`config.mk`:
```
export PLATFORM = asap7
export DESIGN_NAME = mips_fetch_pc
export DESIGN_NICKNAME = d
export VERILOG_FILES = /design/src/rtl/mips_fetch_pc.sv
export SDC_FILE = /design/constraint.sdc
export NUM_CORES = 1
export LEC_CHECK = 0
export BUFFER_PORTS_ARGS = -buffer_cell BUFx2_ASAP7_75t_R
export CELL_PAD_IN_SITES_DETAIL_PLACEMENT = 0
export CELL_PAD_IN_SITES_GLOBAL_PLACEMENT = 1
export CORE_MARGIN = 1
export CORE_UTILIZATION = 45
export CORNER = TC
export CTS_BUF_LIST = BUFx8_ASAP7_75t_R
export CTS_CLUSTER_SIZE = 14
export DETAILED_ROUTE_END_ITERATION = 7
export GPL_TIMING_DRIVEN = 0
export PLACE_DENSITY = 0.95
export SLEW_MARGIN = 0
export SYNTH_ARGS = -nofsm -noshare
export SYNTH_HDL_FRONTEND = slang
export SYNTH_SLANG_ARGS = --single-unit
```
`constraint.sdc`:
```
# times in ps, capacitances in fF
create_clock -name clk -period 950 [get_ports clk]
set_input_delay 47.5 -clock clk [delete_from_list [all_inputs] [get_ports clk]]
set_output_delay 47.5 -clock clk [all_outputs]
set_load 1 [all_outputs]
```
`src/rtl/mips_fetch_pc.sv`:
```
// mips_fetch_pc: MIPS instruction-fetch PC stage with branch delay slots, halt on jump-to-zero and misaligned-target fault.
//   clk, reset (async active-high), clk_enable gates every state update.
//   redirect_valid/redirect_target: taken branch/jump from decode/execute.
//   instr_readdata in -> instr out (NOP when not valid); instr_address is the registered PC.
//   pc_plus8 is the link value; in_delay_slot/active/fault/fetch_count report stage status.
module mips_fetch_pc #(
    parameter logic [31:0] RESET_VECTOR = 32'hBFC00000,
    parameter logic [31:0] HALT_ADDR    = 32'h00000000
) (
    input  logic        clk,
    input  logic        reset,
    input  logic        clk_enable,
    input  logic        redirect_valid,
    input  logic [31:0] redirect_target,
    input  logic [31:0] instr_readdata,
    output logic [31:0] instr_address,
    output logic [31:0] instr,
    output logic        instr_valid,
    output logic [31:0] pc_plus8,
    output logic        in_delay_slot,
    output logic        active,
    output logic        fault,
    output logic [31:0] fetch_count
);
    typedef enum logic [1:0] {SEQ, DELAY_SLOT, HALTED, FAULT} state_t;
    state_t      state_q, state_d;
    logic [31:0] pc_q, pc_d, target_q, target_d, count_q, count_d;
    always_ff @(posedge clk or posedge reset) begin
        if (reset) begin
            state_q  <= SEQ;
            pc_q     <= RESET_VECTOR;
            target_q <= '0;
            count_q  <= '0;
        end else begin
            state_q  <= state_d;
            pc_q     <= pc_d;
            target_q <= target_d;
            count_q  <= count_d;
        end
    end
    // The delay slot is fetched sequentially; the branch target is loaded on the following edge.
    always_comb begin
        state_d  = state_q;
        pc_d     = pc_q;
        target_d = target_q;
        count_d  = count_q;
        if (clk_enable) begin
            case (state_q)
                SEQ: begin
                    if (redirect_valid && redirect_target[1:0] != 2'b00) begin
                        state_d = FAULT;
                    end else begin
                        pc_d    = pc_q + 32'd4;
                        count_d = count_q + 32'd1;
                        if (redirect_valid) begin
                            target_d = redirect_target;
                            state_d  = DELAY_SLOT;
                        end
                    end
                end
                DELAY_SLOT: begin
                    pc_d    = target_q;
                    count_d = count_q + 32'd1;
                    state_d = (target_q == HALT_ADDR) ? HALTED : SEQ;
                end
                default: ;
            endcase
        end
    end
    assign instr_address = pc_q;
    assign fetch_count   = count_q;
    assign in_delay_slot = state_q == DELAY_SLOT;
    assign active        = state_q == SEQ || state_q == DELAY_SLOT;
    assign fault         = state_q == FAULT;
    assign instr_valid   = active & ~fault;
    assign instr         = instr_valid ? instr_readdata : 32'h00000000;
    assign pc_plus8      = pc_q + 32'd8;
endmodule
```
## After elaboration in Yosys (flattened, before gate mapping)

Cells that the tools add are included.

- Bits in registers: 98
- Output and inout port bits: 132
- Word-level logic and storage cells: 32

- Add/subtract/negate cells: 3
- Eq/ne operators: 4
- Multiplexer cells: 9
- Bitwise operators: 3
- Reduce and logical (&&, ||, !) cells: 9

Operators with widths:

| kind | count |
|---|---|
| $pmux 32 s2 | 2 |
| $mux 32 | 3 |
| $add 32x1->32 const B | 1 |
| $add 32x3->32 const B | 1 |
| $add 32x4->32 const B | 1 |
| $logic_not 32->1 | 1 |
| $mux 2 | 3 |
| $reduce_and 3->1 | 2 |
| $pmux 2 s2 | 1 |
| $reduce_and 4->1 | 1 |
| $reduce_bool 2->1 | 2 |
| $ne 3x3->1 const B | 1 |
| $eq 2x1->1 const B | 1 |
| $eq 2x2->1 const B | 1 |
| $logic_not 2->1 | 1 |
| $ne 2x2->1 const B | 1 |
| $not 1->1 | 2 |
| $and 1x1->1 | 1 |
| $logic_and 1x1->1 | 1 |
| $logic_or 1x1->1 | 1 |

## Logic depth before layout (Yosys ltp)

Gate-level depths: netlist of run 1.

- Depth in word-level cells: 4
- Mapped depth: 8

## Worst setup path after synthesis of run 1

No wires, ideal clock.

- Path kind: flip-flop to output port
- Start: reg pc_q[3], in the netlist instr_address[3]
- End: out pc_plus8[21]
- Data arrival time: 313.9 ps
- Data required time: 902.5 ps
- Setup slack: 588.6 ps
- Cell stages (with the launch flop): 7
- Buffers on the path: 1
- Cell sequence: DFFASRHQNx1 OR4x2 OR4x1 BUFx6f OR3x1 OR3x1 XNOR2x2

- Cells in the longest elaborated chain, start to end: 1

Ends and longest elaborated chain:

| what | line | text |
|---|---|---|
| from (decl) | 27 | `logic [31:0] pc_q, pc_d, target_q, target_d, count_q, count_d;` |
| from (signal assigned) | 36 | `pc_q <= pc_d;` |
| $add 32x4->32 | 77 | `assign pc_plus8 = pc_q + 32'd8;` |
| to (decl) | 19 | `output logic [31:0] pc_plus8,` |

Every way passes these cells.

## Worst setup path in the final report of run 1

Same ends and word-level chain as after synthesis.

==> impl_metrics.prom, run 1 <==
# TYPE chip_impl_metric gauge
chip_impl_info{name="outcome",value="finished, final reports clean"} 1
chip_impl_metric{name="timing_hold_violations_final",unit=""} 0
chip_impl_metric{name="power.share.clock",unit="%"} 17.3
chip_impl_metric{name="drtPass1Iterations",unit=""} 4
chip_impl_metric{name="cts-root-to-sink-buffers",unit=""} 2
chip_impl_metric{name="number_of_antenna_cells_inserted",unit=""} 0
chip_impl_metric{name="post_route_cells_drive_above_1_share",unit="%"} 44.1
chip_impl_metric{name="htree_levels",unit=""} 3
chip_impl_info{name="final_cell_mix",value="240 x BUFx2_ASAP7_75t_R, 98 x DFFASRHQNx1_ASAP7_75t_R, 98 x TIEHIx1_ASAP7_75t_R, 82 x INVx1_ASAP7_75t_R, 50 x OR3x1_ASAP7_75t_R"} 1
chip_impl_metric{name="wl_per_cell",unit="um"} 2.11
chip_impl_info{name="startpoint_type",value="register"} 1
chip_impl_metric{name="area_share_of_the_largest_cell_type_after_synthesis",unit="%"} 42.0
chip_impl_metric{name="detailedPlacementHpwl",unit="um"} 1790
chip_impl_metric{name="placed_cell_area",unit="um^2"} 111
chip_impl_metric{name="post-cts-setup-buffers",unit=""} 0
chip_impl_metric{name="detailedRoute.firstIterationViolations",unit=""} 225
chip_impl_metric{name="drt_drc_violations_left",unit=""} 0
chip_impl_info{name="setup.worst_path.class",value="reg2out"} 1
chip_impl_metric{name="detail_route.wirelength",unit="um"} 2230
chip_impl_metric{name="count_of_final_max_slew_check_failures",unit=""} 0
chip_impl_metric{name="design.core.area",unit="um^2"} 193
chip_impl_metric{name="synth.ff_latch_count",unit=""} 98
chip_impl_metric{name="synthesized_cell_area",unit="um^2"} 88.4
chip_impl_metric{name="cp_slowest_stage_delay",unit="ps"} 88
chip_impl_metric{name="rows",unit=""} 51
chip_impl_metric{name="synth_sequential_area_ratio",unit="%"} 42.0
chip_impl_metric{name="route.detailed.vias_per_inst",unit=""} 6.88
chip_impl_info{name="rsz0062_at_grt",value="false"} 1
chip_impl_metric{name="first_global_vias",unit=""} 6626
chip_impl_metric{name="fin_crit_sh",unit="%"} 48.6
chip_impl_metric{name="min_period",unit="ps"} 462
chip_impl_metric{name="gp_congestion",unit=""} 0.601
chip_impl_metric{name="average_cell_area_after_synthesis",unit="um^2"} 0.137
chip_impl_metric{name="slew-limit-headroom",unit="%"} 66.8
chip_impl_metric{name="total_switching_power",unit="W"} 0.000171
chip_impl_info{name="final_common_cell",value="BUFx2_ASAP7_75t_R"} 1
chip_impl_metric{name="p_int",unit="W"} 0.000294
chip_impl_metric{name="worst_skew_pair.late_latency",unit="ps"} 57
chip_impl_metric{name="total_leakage_power",unit="nW"} 93.3
chip_impl_metric{name="remaining_global_route_overflow",unit=""} 0
chip_impl_metric{name="dp.cells",unit=""} 1043
chip_impl_info{name="root_buffer",value="BUFx8_ASAP7_75t_R"} 1
chip_impl_metric{name="clock-skew-final",unit="ps"} 4.24
chip_impl_metric{name="post_cts_hold_buffer_count",unit=""} 0
chip_impl_metric{name="floorplan.die.width",unit="um"} 16.0
chip_impl_info{name="clock_tree_from_tritoncts",value="built"} 1
chip_impl_metric{name="timing_worst_slew_pin_value",unit="ps"} 106
chip_impl_metric{name="tns",unit="ps"} 0
chip_impl_metric{name="timing.final.setup_violations",unit=""} 0
chip_impl_metric{name="critPathBufInv",unit=""} 2
chip_impl_metric{name="post_synth_inst_count",unit=""} 643
chip_impl_metric{name="io_count",unit=""} 200
chip_impl_metric{name="switching_share",unit="%"} 36.7
chip_impl_info{name="timing.critical_path.slowest_stage_cell",value="DFFASRHQNx1_ASAP7_75t_R"} 1
chip_impl_metric{name="die_area",unit="um^2"} 256
chip_impl_metric{name="initial_core_util",unit="%"} 45.9
chip_impl_metric{name="filler_cell_count",unit=""} 1089
chip_impl_info{name="type_of_the_most_critical_hold_path",value="in2async"} 1
chip_impl_metric{name="cts.sink_count",unit=""} 98
chip_impl_metric{name="hold_slack",unit="ps"} 10.4
chip_impl_info{name="critical-path-top-delay-family",value="simple AND/OR/NAND/NOR gates"} 1
chip_impl_metric{name="num_vias",unit=""} 7282
chip_impl_metric{name="synthesis.yosys.warnings",unit=""} 1
chip_impl_info{name="synth.top_cells.by_area",value="DFFASRHQNx1_ASAP7_75t_R 42%, XNOR2x2_ASAP7_75t_R 7.8%, OA21x2_ASAP7_75t_R 5.7%"} 1
chip_impl_metric{name="antenna_left",unit=""} 0
chip_impl_metric{name="final_net_count",unit=""} 1020
chip_impl_metric{name="max-vdd-ir-drop",unit="uV"} 1360
chip_impl_info{name="library_cell_appearing_most_often_on_the_critical_path",value="OR3x1_ASAP7_75t_R"} 1
chip_impl_metric{name="seqPwrFrac",unit="%"} 40.8
chip_impl_metric{name="critPathArrivalTime",unit="ps"} 414
chip_impl_metric{name="achievable-frequency",unit="MHz"} 2170
chip_impl_metric{name="grt_max_degree",unit=""} 36
chip_impl_metric{name="die_height",unit="um"} 16.0
chip_impl_info{name="crit_chain",value="OR4x2 > OR4x1 > BUFx6f > OR3x1 > OR3x1 > XNOR2x2 > BUFx2"} 1
chip_impl_info{name="cp-end-kind",value="output pin"} 1
chip_impl_metric{name="clk_transition_reported_paths",unit="ps"} 19
chip_impl_metric{name="post_cts.resized_instances",unit=""} 0
chip_impl_metric{name="cts_inserted_buffers",unit=""} 9
chip_impl_metric{name="finalInstanceArea",unit="um^2"} 113
chip_impl_metric{name="layout-area-overhead-vs-synth",unit="%"} 27.7
chip_impl_info{name="post_synthesis_cell_type_with_the_largest_combined_area",value="DFFASRHQNx1_ASAP7_75t_R"} 1
chip_impl_metric{name="buffer_ports.inserted",unit=""} 199
chip_impl_metric{name="finalNonFillerCells",unit=""} 1059
chip_impl_metric{name="power-per-cell-area",unit="nW/um^2"} 4110
chip_impl_metric{name="grt_first_pass_wirelength",unit="um"} 3480
chip_impl_metric{name="path_max_fanout",unit=""} 10
chip_impl_metric{name="required",unit="ps"} 903
chip_impl_metric{name="combPwrFrac",unit="%"} 41.9
chip_impl_metric{name="cap_viol_max_count",unit=""} 0
chip_impl_metric{name="synth_cell_types",unit=""} 34
chip_impl_metric{name="grt.total_usage",unit="%"} 10.6
-- synthesized netlist by cell type --
library cell,count
AOI211x1_ASAP7_75t_R,1
BUFx2_ASAP7_75t_R,41
AOI22x1_ASAP7_75t_R,1
NOR2x1_ASAP7_75t_R,14
XNOR2x2_ASAP7_75t_R,43
AND2x2_ASAP7_75t_R,46
INVx2_ASAP7_75t_R,1
OR5x1_ASAP7_75t_R,14
AO21x1_ASAP7_75t_R,39
INVx1_ASAP7_75t_R,83
BUFx6f_ASAP7_75t_R,1
AOI21x1_ASAP7_75t_R,4
OR4x1_ASAP7_75t_R,32
XOR2x2_ASAP7_75t_R,1
DFFASRHQNx1_ASAP7_75t_R,98
NOR3x1_ASAP7_75t_R,1
AND5x1_ASAP7_75t_R,3
OA21x2_ASAP7_75t_R,49
OAI21x1_ASAP7_75t_R,14
AND4x1_ASAP7_75t_R,6
AO33x2_ASAP7_75t_R,1
NAND3x1_ASAP7_75t_R,2
OR4x2_ASAP7_75t_R,1
OR3x1_ASAP7_75t_R,50
OR2x2_ASAP7_75t_R,14
AO22x1_ASAP7_75t_R,16
OA211x2_ASAP7_75t_R,5
AO32x1_ASAP7_75t_R,10
AND3x1_ASAP7_75t_R,3
NAND2x1_ASAP7_75t_R,36
TIEHIx1_ASAP7_75t_R,1
XNOR2x1_ASAP7_75t_R,2
OAI22x1_ASAP7_75t_R,9
AND4x2_ASAP7_75t_R,1
-- kinds of logic after synthesis --
group,after synthesis,share of synthesized area (%)
flops,98,42.0
xor+xnor,46,8.38
buf+inv,126,7.72
compound gates,149,18.3
simple gates,223,23.6
other cells,1,0.0495
-- stage by stage --
step	worst slack [ps]	utilization (%)	power, W
CTS	489	58.6	0.000465
finish	488	58.6	0.000464
floorplan	515	-	0.000317
detailed placement	552	57.5	0.000387
global route	476	58.6	0.000482
global placement	403	57.2	0.000385
-- registers in the layout, indices dropped and copies added (netlist names) --
signal / flops
fetch_count: 32
instr_address: 32
target_q: 32
state_q: 2
-- power by group through the flow --
| stage | sequential (W) | combinational (W) | clock [W] |
|---|---|---|---|
| final | 0.000189 | 0.000195 | 0.0000802 |
| after detailed placement | 0.000192 | 0.000195 | 0 |
| after global routing | 0.000192 | 0.000205 | 0.0000843 |
| after floorplan | 0.000184 | 0.000132 | 0 |
| after global placement | 0.000192 | 0.000193 | 0 |
| after CTS | 0.000189 | 0.000196 | 0.0000804 |
-- layout make-up --
type / count / area, um^2 / area share [%]
Tie cell: 98 / 4.29 / 3.80
Multi-Input combinational cell: 418 / 44.4 / 39.3
Clock inverter: 6 / 0.379 / 0.336
Clock buffer: 10 / 1.75 / 1.55
Timing Repair Buffer: 201 / 15.1 / 13.4
Buffer: 42 / 3.13 / 2.78
Tap cell: 102 / 2.97 / 2.63
Sequential cell: 98 / 37.1 / 32.9
Inverter: 84 / 3.72 / 3.29
-- worst paths after layout --
kind                                           from                end  slack (ps)  cells after the start
worst max-delay path               instr_address[3]       pc_plus8[21]         488                      7
worst min-delay path                          reset    fetch_count[31]          10                      2
worst max register to register     instr_address[3]  instr_address[24]         580                      6
worst min register to register      fetch_count[31]    fetch_count[31]          66                      2
max in group asynchronous                     reset  instr_address[25]         805                      4
min in group clk                redirect_target[28]       target_q[28]          13                      2
-- metal layers --
| layer | share of wire (%) | wire (um) | global-route usage [%] |
|---|---|---|---|
| M2 | 34 | 770 | 23.5 |
| M3 | 44 | 983 | 19.3 |
| M4 | 14 | 320 | 4.52 |
| M5 | 7.2 | 160 | 4.93 |
| M6 | 0 | 0 | 0 |
| M7 | 0 | 0 | 0 |
Power figures use the tool's default switching activity.
==> inputs of run 2 (changes only) <==
--- a/config.mk
+++ b/config.mk
@@ -9,13 +9,13 @@
 export CELL_PAD_IN_SITES_DETAIL_PLACEMENT = 0
 export CELL_PAD_IN_SITES_GLOBAL_PLACEMENT = 1
 export CORE_MARGIN = 1
-export CORE_UTILIZATION = 45
+export CORE_UTILIZATION = 38
 export CORNER = TC
 export CTS_BUF_LIST = BUFx8_ASAP7_75t_R
 export CTS_CLUSTER_SIZE = 14
 export DETAILED_ROUTE_END_ITERATION = 7
 export GPL_TIMING_DRIVEN = 0
-export PLACE_DENSITY = 0.95
+export PLACE_DENSITY = 0.89
 export SLEW_MARGIN = 0
 export SYNTH_ARGS = -nofsm -noshare
 export SYNTH_HDL_FRONTEND = slang
==> constraint.sdc (replaced) <==
# times in ps, capacitances in fF
create_clock -name clk -period 410 [get_ports clk]
set_input_delay 20.5 -clock clk [delete_from_list [all_inputs] [get_ports clk]]
set_output_delay 20.5 -clock clk [all_outputs]
set_load 1 [all_outputs]
==> impl_metrics.prom, run 2 (same netlist as run 1, synthesis figures left out) <==
# TYPE chip_impl_metric gauge
chip_impl_metric{name="gp_congestion",unit=""} 0.618
chip_impl_metric{name="final_net_count",unit=""} 1066
chip_impl_info{name="clock_tree_from_tritoncts",value="built"} 1
chip_impl_metric{name="timing_worst_slew_pin_value",unit="ps"} 93.0
chip_impl_metric{name="dp.cells",unit=""} 1053
chip_impl_info{name="reg2reg_from",value="state_q[0]"} 1
chip_impl_metric{name="m3WireLength",unit="um"} 1050
chip_impl_metric{name="clock-skew-final",unit="ps"} 4.24
chip_impl_metric{name="tns",unit="ps"} 0
chip_impl_metric{name="drt_drc_violations_left",unit=""} 0
chip_impl_info{name="timing.critical_path.slowest_stage_cell",value="DFFASRHQNx1_ASAP7_75t_R"} 1
chip_impl_metric{name="wl_per_cell",unit="um"} 2.10
chip_impl_info{name="critical-path-top-delay-family",value="simple AND/OR/NAND/NOR gates"} 1
chip_impl_info{name="crit_chain",value="BUFx2 > OR4x1 > OR3x2 > OR3x2 > OR3x1 > XNOR2x2 > BUFx2"} 1
chip_impl_metric{name="detailedPlacementHpwl",unit="um"} 1840
chip_impl_metric{name="buffer_ports.inserted",unit=""} 199
chip_impl_metric{name="htree_levels",unit=""} 3
chip_impl_info{name="root_buffer",value="BUFx8_ASAP7_75t_R"} 1
chip_impl_metric{name="die_area",unit="um^2"} 298
chip_impl_metric{name="post_route_cells_drive_above_1_share",unit="%"} 46.9
chip_impl_metric{name="critPathArrivalTime",unit="ps"} 380
chip_impl_metric{name="rows",unit=""} 56
chip_impl_metric{name="grt_max_degree",unit=""} 45
chip_impl_metric{name="timing.reg2reg.worst_path_depth",unit=""} 6
chip_impl_metric{name="switching_share",unit="%"} 36.2
chip_impl_info{name="worst_hold_path.endpoint",value="target_q[19]"} 1
chip_impl_metric{name="design.core.area",unit="um^2"} 229
chip_impl_metric{name="grt_first_pass_wirelength",unit="um"} 3580
chip_impl_info{name="final_cell_mix",value="271 x BUFx2_ASAP7_75t_R, 98 x DFFASRHQNx1_ASAP7_75t_R, 98 x TIEHIx1_ASAP7_75t_R, 82 x INVx1_ASAP7_75t_R, 49 x OA21x2_ASAP7_75t_R"} 1
chip_impl_metric{name="filler_cell_count",unit=""} 1214
chip_impl_metric{name="grt_util_m3",unit="%"} 17.2
chip_impl_metric{name="cts_inserted_buffers",unit=""} 9
chip_impl_metric{name="slew-limit-headroom",unit="%"} 70.9
chip_impl_metric{name="floorplan.die.width",unit="um"} 17.3
chip_impl_metric{name="p_int",unit="W"} 0.000710
chip_impl_metric{name="path_max_fanout",unit=""} 8
chip_impl_metric{name="cts.sink_count",unit=""} 98
chip_impl_metric{name="detailedRoute.firstIterationViolations",unit=""} 213
chip_impl_metric{name="m4_wirelength",unit="um"} 317
chip_impl_metric{name="power-per-cell-area",unit="nW/um^2"} 9510
chip_impl_metric{name="power.share.clock",unit="%"} 17.5
chip_impl_metric{name="placed_cell_area",unit="um^2"} 111
chip_impl_metric{name="count_of_final_max_slew_check_failures",unit=""} 0
chip_impl_metric{name="route.detailed.vias_per_inst",unit=""} 6.76
chip_impl_metric{name="remaining_global_route_overflow",unit=""} 0
chip_impl_metric{name="num_vias",unit=""} 7534
chip_impl_metric{name="max-vdd-ir-drop",unit="uV"} 3090
chip_impl_metric{name="ff2ff_setup_slack",unit="ps"} 47
chip_impl_metric{name="min_period",unit="ps"} 401
chip_impl_info{name="timing.hold.worst.start",value="redirect_target[19]"} 1
chip_impl_info{name="final_common_cell",value="BUFx2_ASAP7_75t_R"} 1
chip_impl_metric{name="achievable-frequency",unit="MHz"} 2500
chip_impl_metric{name="initial_core_util",unit="%"} 38.5
chip_impl_info{name="startpoint_type",value="register"} 1
chip_impl_metric{name="grt.m2_usage",unit="%"} 21.2
chip_impl_metric{name="cts-root-to-sink-buffers",unit=""} 2
chip_impl_info{name="setup.worst_path.class",value="reg2out"} 1
chip_impl_metric{name="final.setup.worst_slack",unit="ps"} 9.22
chip_impl_metric{name="io_count",unit=""} 200
chip_impl_metric{name="seqPwrFrac",unit="%"} 38.4
chip_impl_metric{name="drtPass1Iterations",unit=""} 4
chip_impl_metric{name="fin_crit_sh",unit="%"} 97.8
chip_impl_metric{name="critPathBufInv",unit=""} 2
chip_impl_metric{name="timing.final.setup_violations",unit=""} 0
chip_impl_metric{name="total_switching_power",unit="W"} 0.000403
chip_impl_metric{name="grt_use_m4",unit="%"} 3.84
chip_impl_metric{name="die_height",unit="um"} 17.3
chip_impl_info{name="type_of_the_most_critical_hold_path",value="in2reg"} 1
chip_impl_info{name="grt_busiest_layer",value="M2"} 1
chip_impl_metric{name="number_of_antenna_cells_inserted",unit=""} 0
chip_impl_info{name="timing.rr.end",value="fetch_count[30]"} 1
chip_impl_info{name="cp-end-kind",value="output pin"} 1
chip_impl_info{name="rsz0062_at_grt",value="false"} 1
chip_impl_metric{name="detail_route.wirelength",unit="um"} 2340
chip_impl_metric{name="clk_transition_reported_paths",unit="ps"} 19
chip_impl_metric{name="hold-path-cell-count",unit=""} 3
chip_impl_metric{name="combPwrFrac",unit="%"} 44.1
chip_impl_metric{name="wl_m2",unit="um"} 828
chip_impl_metric{name="grt.total_usage",unit="%"} 9.31
chip_impl_metric{name="total_leakage_power",unit="nW"} 98.2
chip_impl_metric{name="layout-area-overhead-vs-synth",unit="%"} 32.4
chip_impl_metric{name="cp_slowest_stage_delay",unit="ps"} 57
chip_impl_metric{name="finalNonFillerCells",unit=""} 1114
chip_impl_metric{name="dpl_worst_slack",unit="ps"} 39.1
chip_impl_metric{name="finalInstanceArea",unit="um^2"} 117
chip_impl_metric{name="worst_skew_pair.late_latency",unit="ps"} 56
chip_impl_metric{name="cap_viol_max_count",unit=""} 0
chip_impl_metric{name="antenna_left",unit=""} 0
chip_impl_info{name="outcome",value="finished, final reports clean"} 1
chip_impl_metric{name="required",unit="ps"} 390
chip_impl_metric{name="timing_hold_violations_final",unit=""} 0
chip_impl_metric{name="first_global_vias",unit=""} 6986
-- run 2: cell types whose count changed in the layout (fill, tap and decap cells not counted), sizes merged --
cell,delta
INV,-2
BUF,+47
-- run 2: worst max-delay path by stage --
| stage | start | to | cells past startpoint |
|---|---|---|---|
| 5_1_grt | instr_address[19] | pc_plus8[28] | 7 |
| 2_1_floorplan | reset | instr_address[22] | 1 |
| 3_3_place_gp | reset | instr_address[25] | 2 |
| 4_1_cts | instr_address[11] | pc_plus8[21] | 7 |
| 6_report | instr_address[19] | pc_plus8[28] | 7 |
| 3_5_place_dp | instr_address[3] | pc_plus8[21] | 7 |
-- run 2: area by class of cell --
type | instances | area (um^2) | area share (%)
tie | 98 | 4.29 | 3.66
buffer | 42 | 3.15 | 2.69
multi-input combinational | 418 | 44.4 | 37.9
inverter | 84 | 3.72 | 3.18
clock inverter | 4 | 0.321 | 0.274
sequential | 98 | 37.1 | 31.7
tap | 112 | 3.27 | 2.79
clock buffer | 11 | 1.92 | 1.64
timing repair buffer | 247 | 18.8 | 16.1
-- run 2: per-layer routing --
metal  vias up  part of all wire [%]
M1        2805                     -
M2        3963                    35
M3         611                    45
M4         151                    14
M5           2                   6.1
M6           2                     0
M7           -                 0.043
-- run 2: power by group through the flow --
stage | Combinational [W] | Clock (W) | Sequential [W]
finish | 0.000491 | 0.000195 | 0.000428
global route | 0.000518 | 0.000205 | 0.000433
CTS | 0.000477 | 0.000196 | 0.000430
detailed placement | 0.000454 | 0 | 0.000445
global placement | 0.000450 | 0 | 0.000445
floorplan | 0.000306 | 0 | 0.000427
-- run 2: tightest hold or removal path, cell delays in order --
cell	delay, ps
BUFx2_ASAP7_75t_R	15
BUFx2_ASAP7_75t_R	17
OA21x2_ASAP7_75t_R	22
-- run 2: repair_timing --
item / in CTS / in global routing
setup endpoints to repair: 4 / 3
pin swaps: 0 / 3
setup buffers: 4 / 10
hold buffers: 32 / 0
resized for setup: 1 / 3
endpoints found under the hold margin: 51 / 0
-- run 2: metrics by stage --
step                hold WS [ps]  total power, W  utilization [%]
global placement            47.7        0.000895             48.1
floorplan                   31.2        0.000733                -
detailed placement          41.8        0.000899             48.5
CTS                         1.24         0.00110             50.6
global route               0.531         0.00116             51.0
finish                      3.17         0.00111             51.0
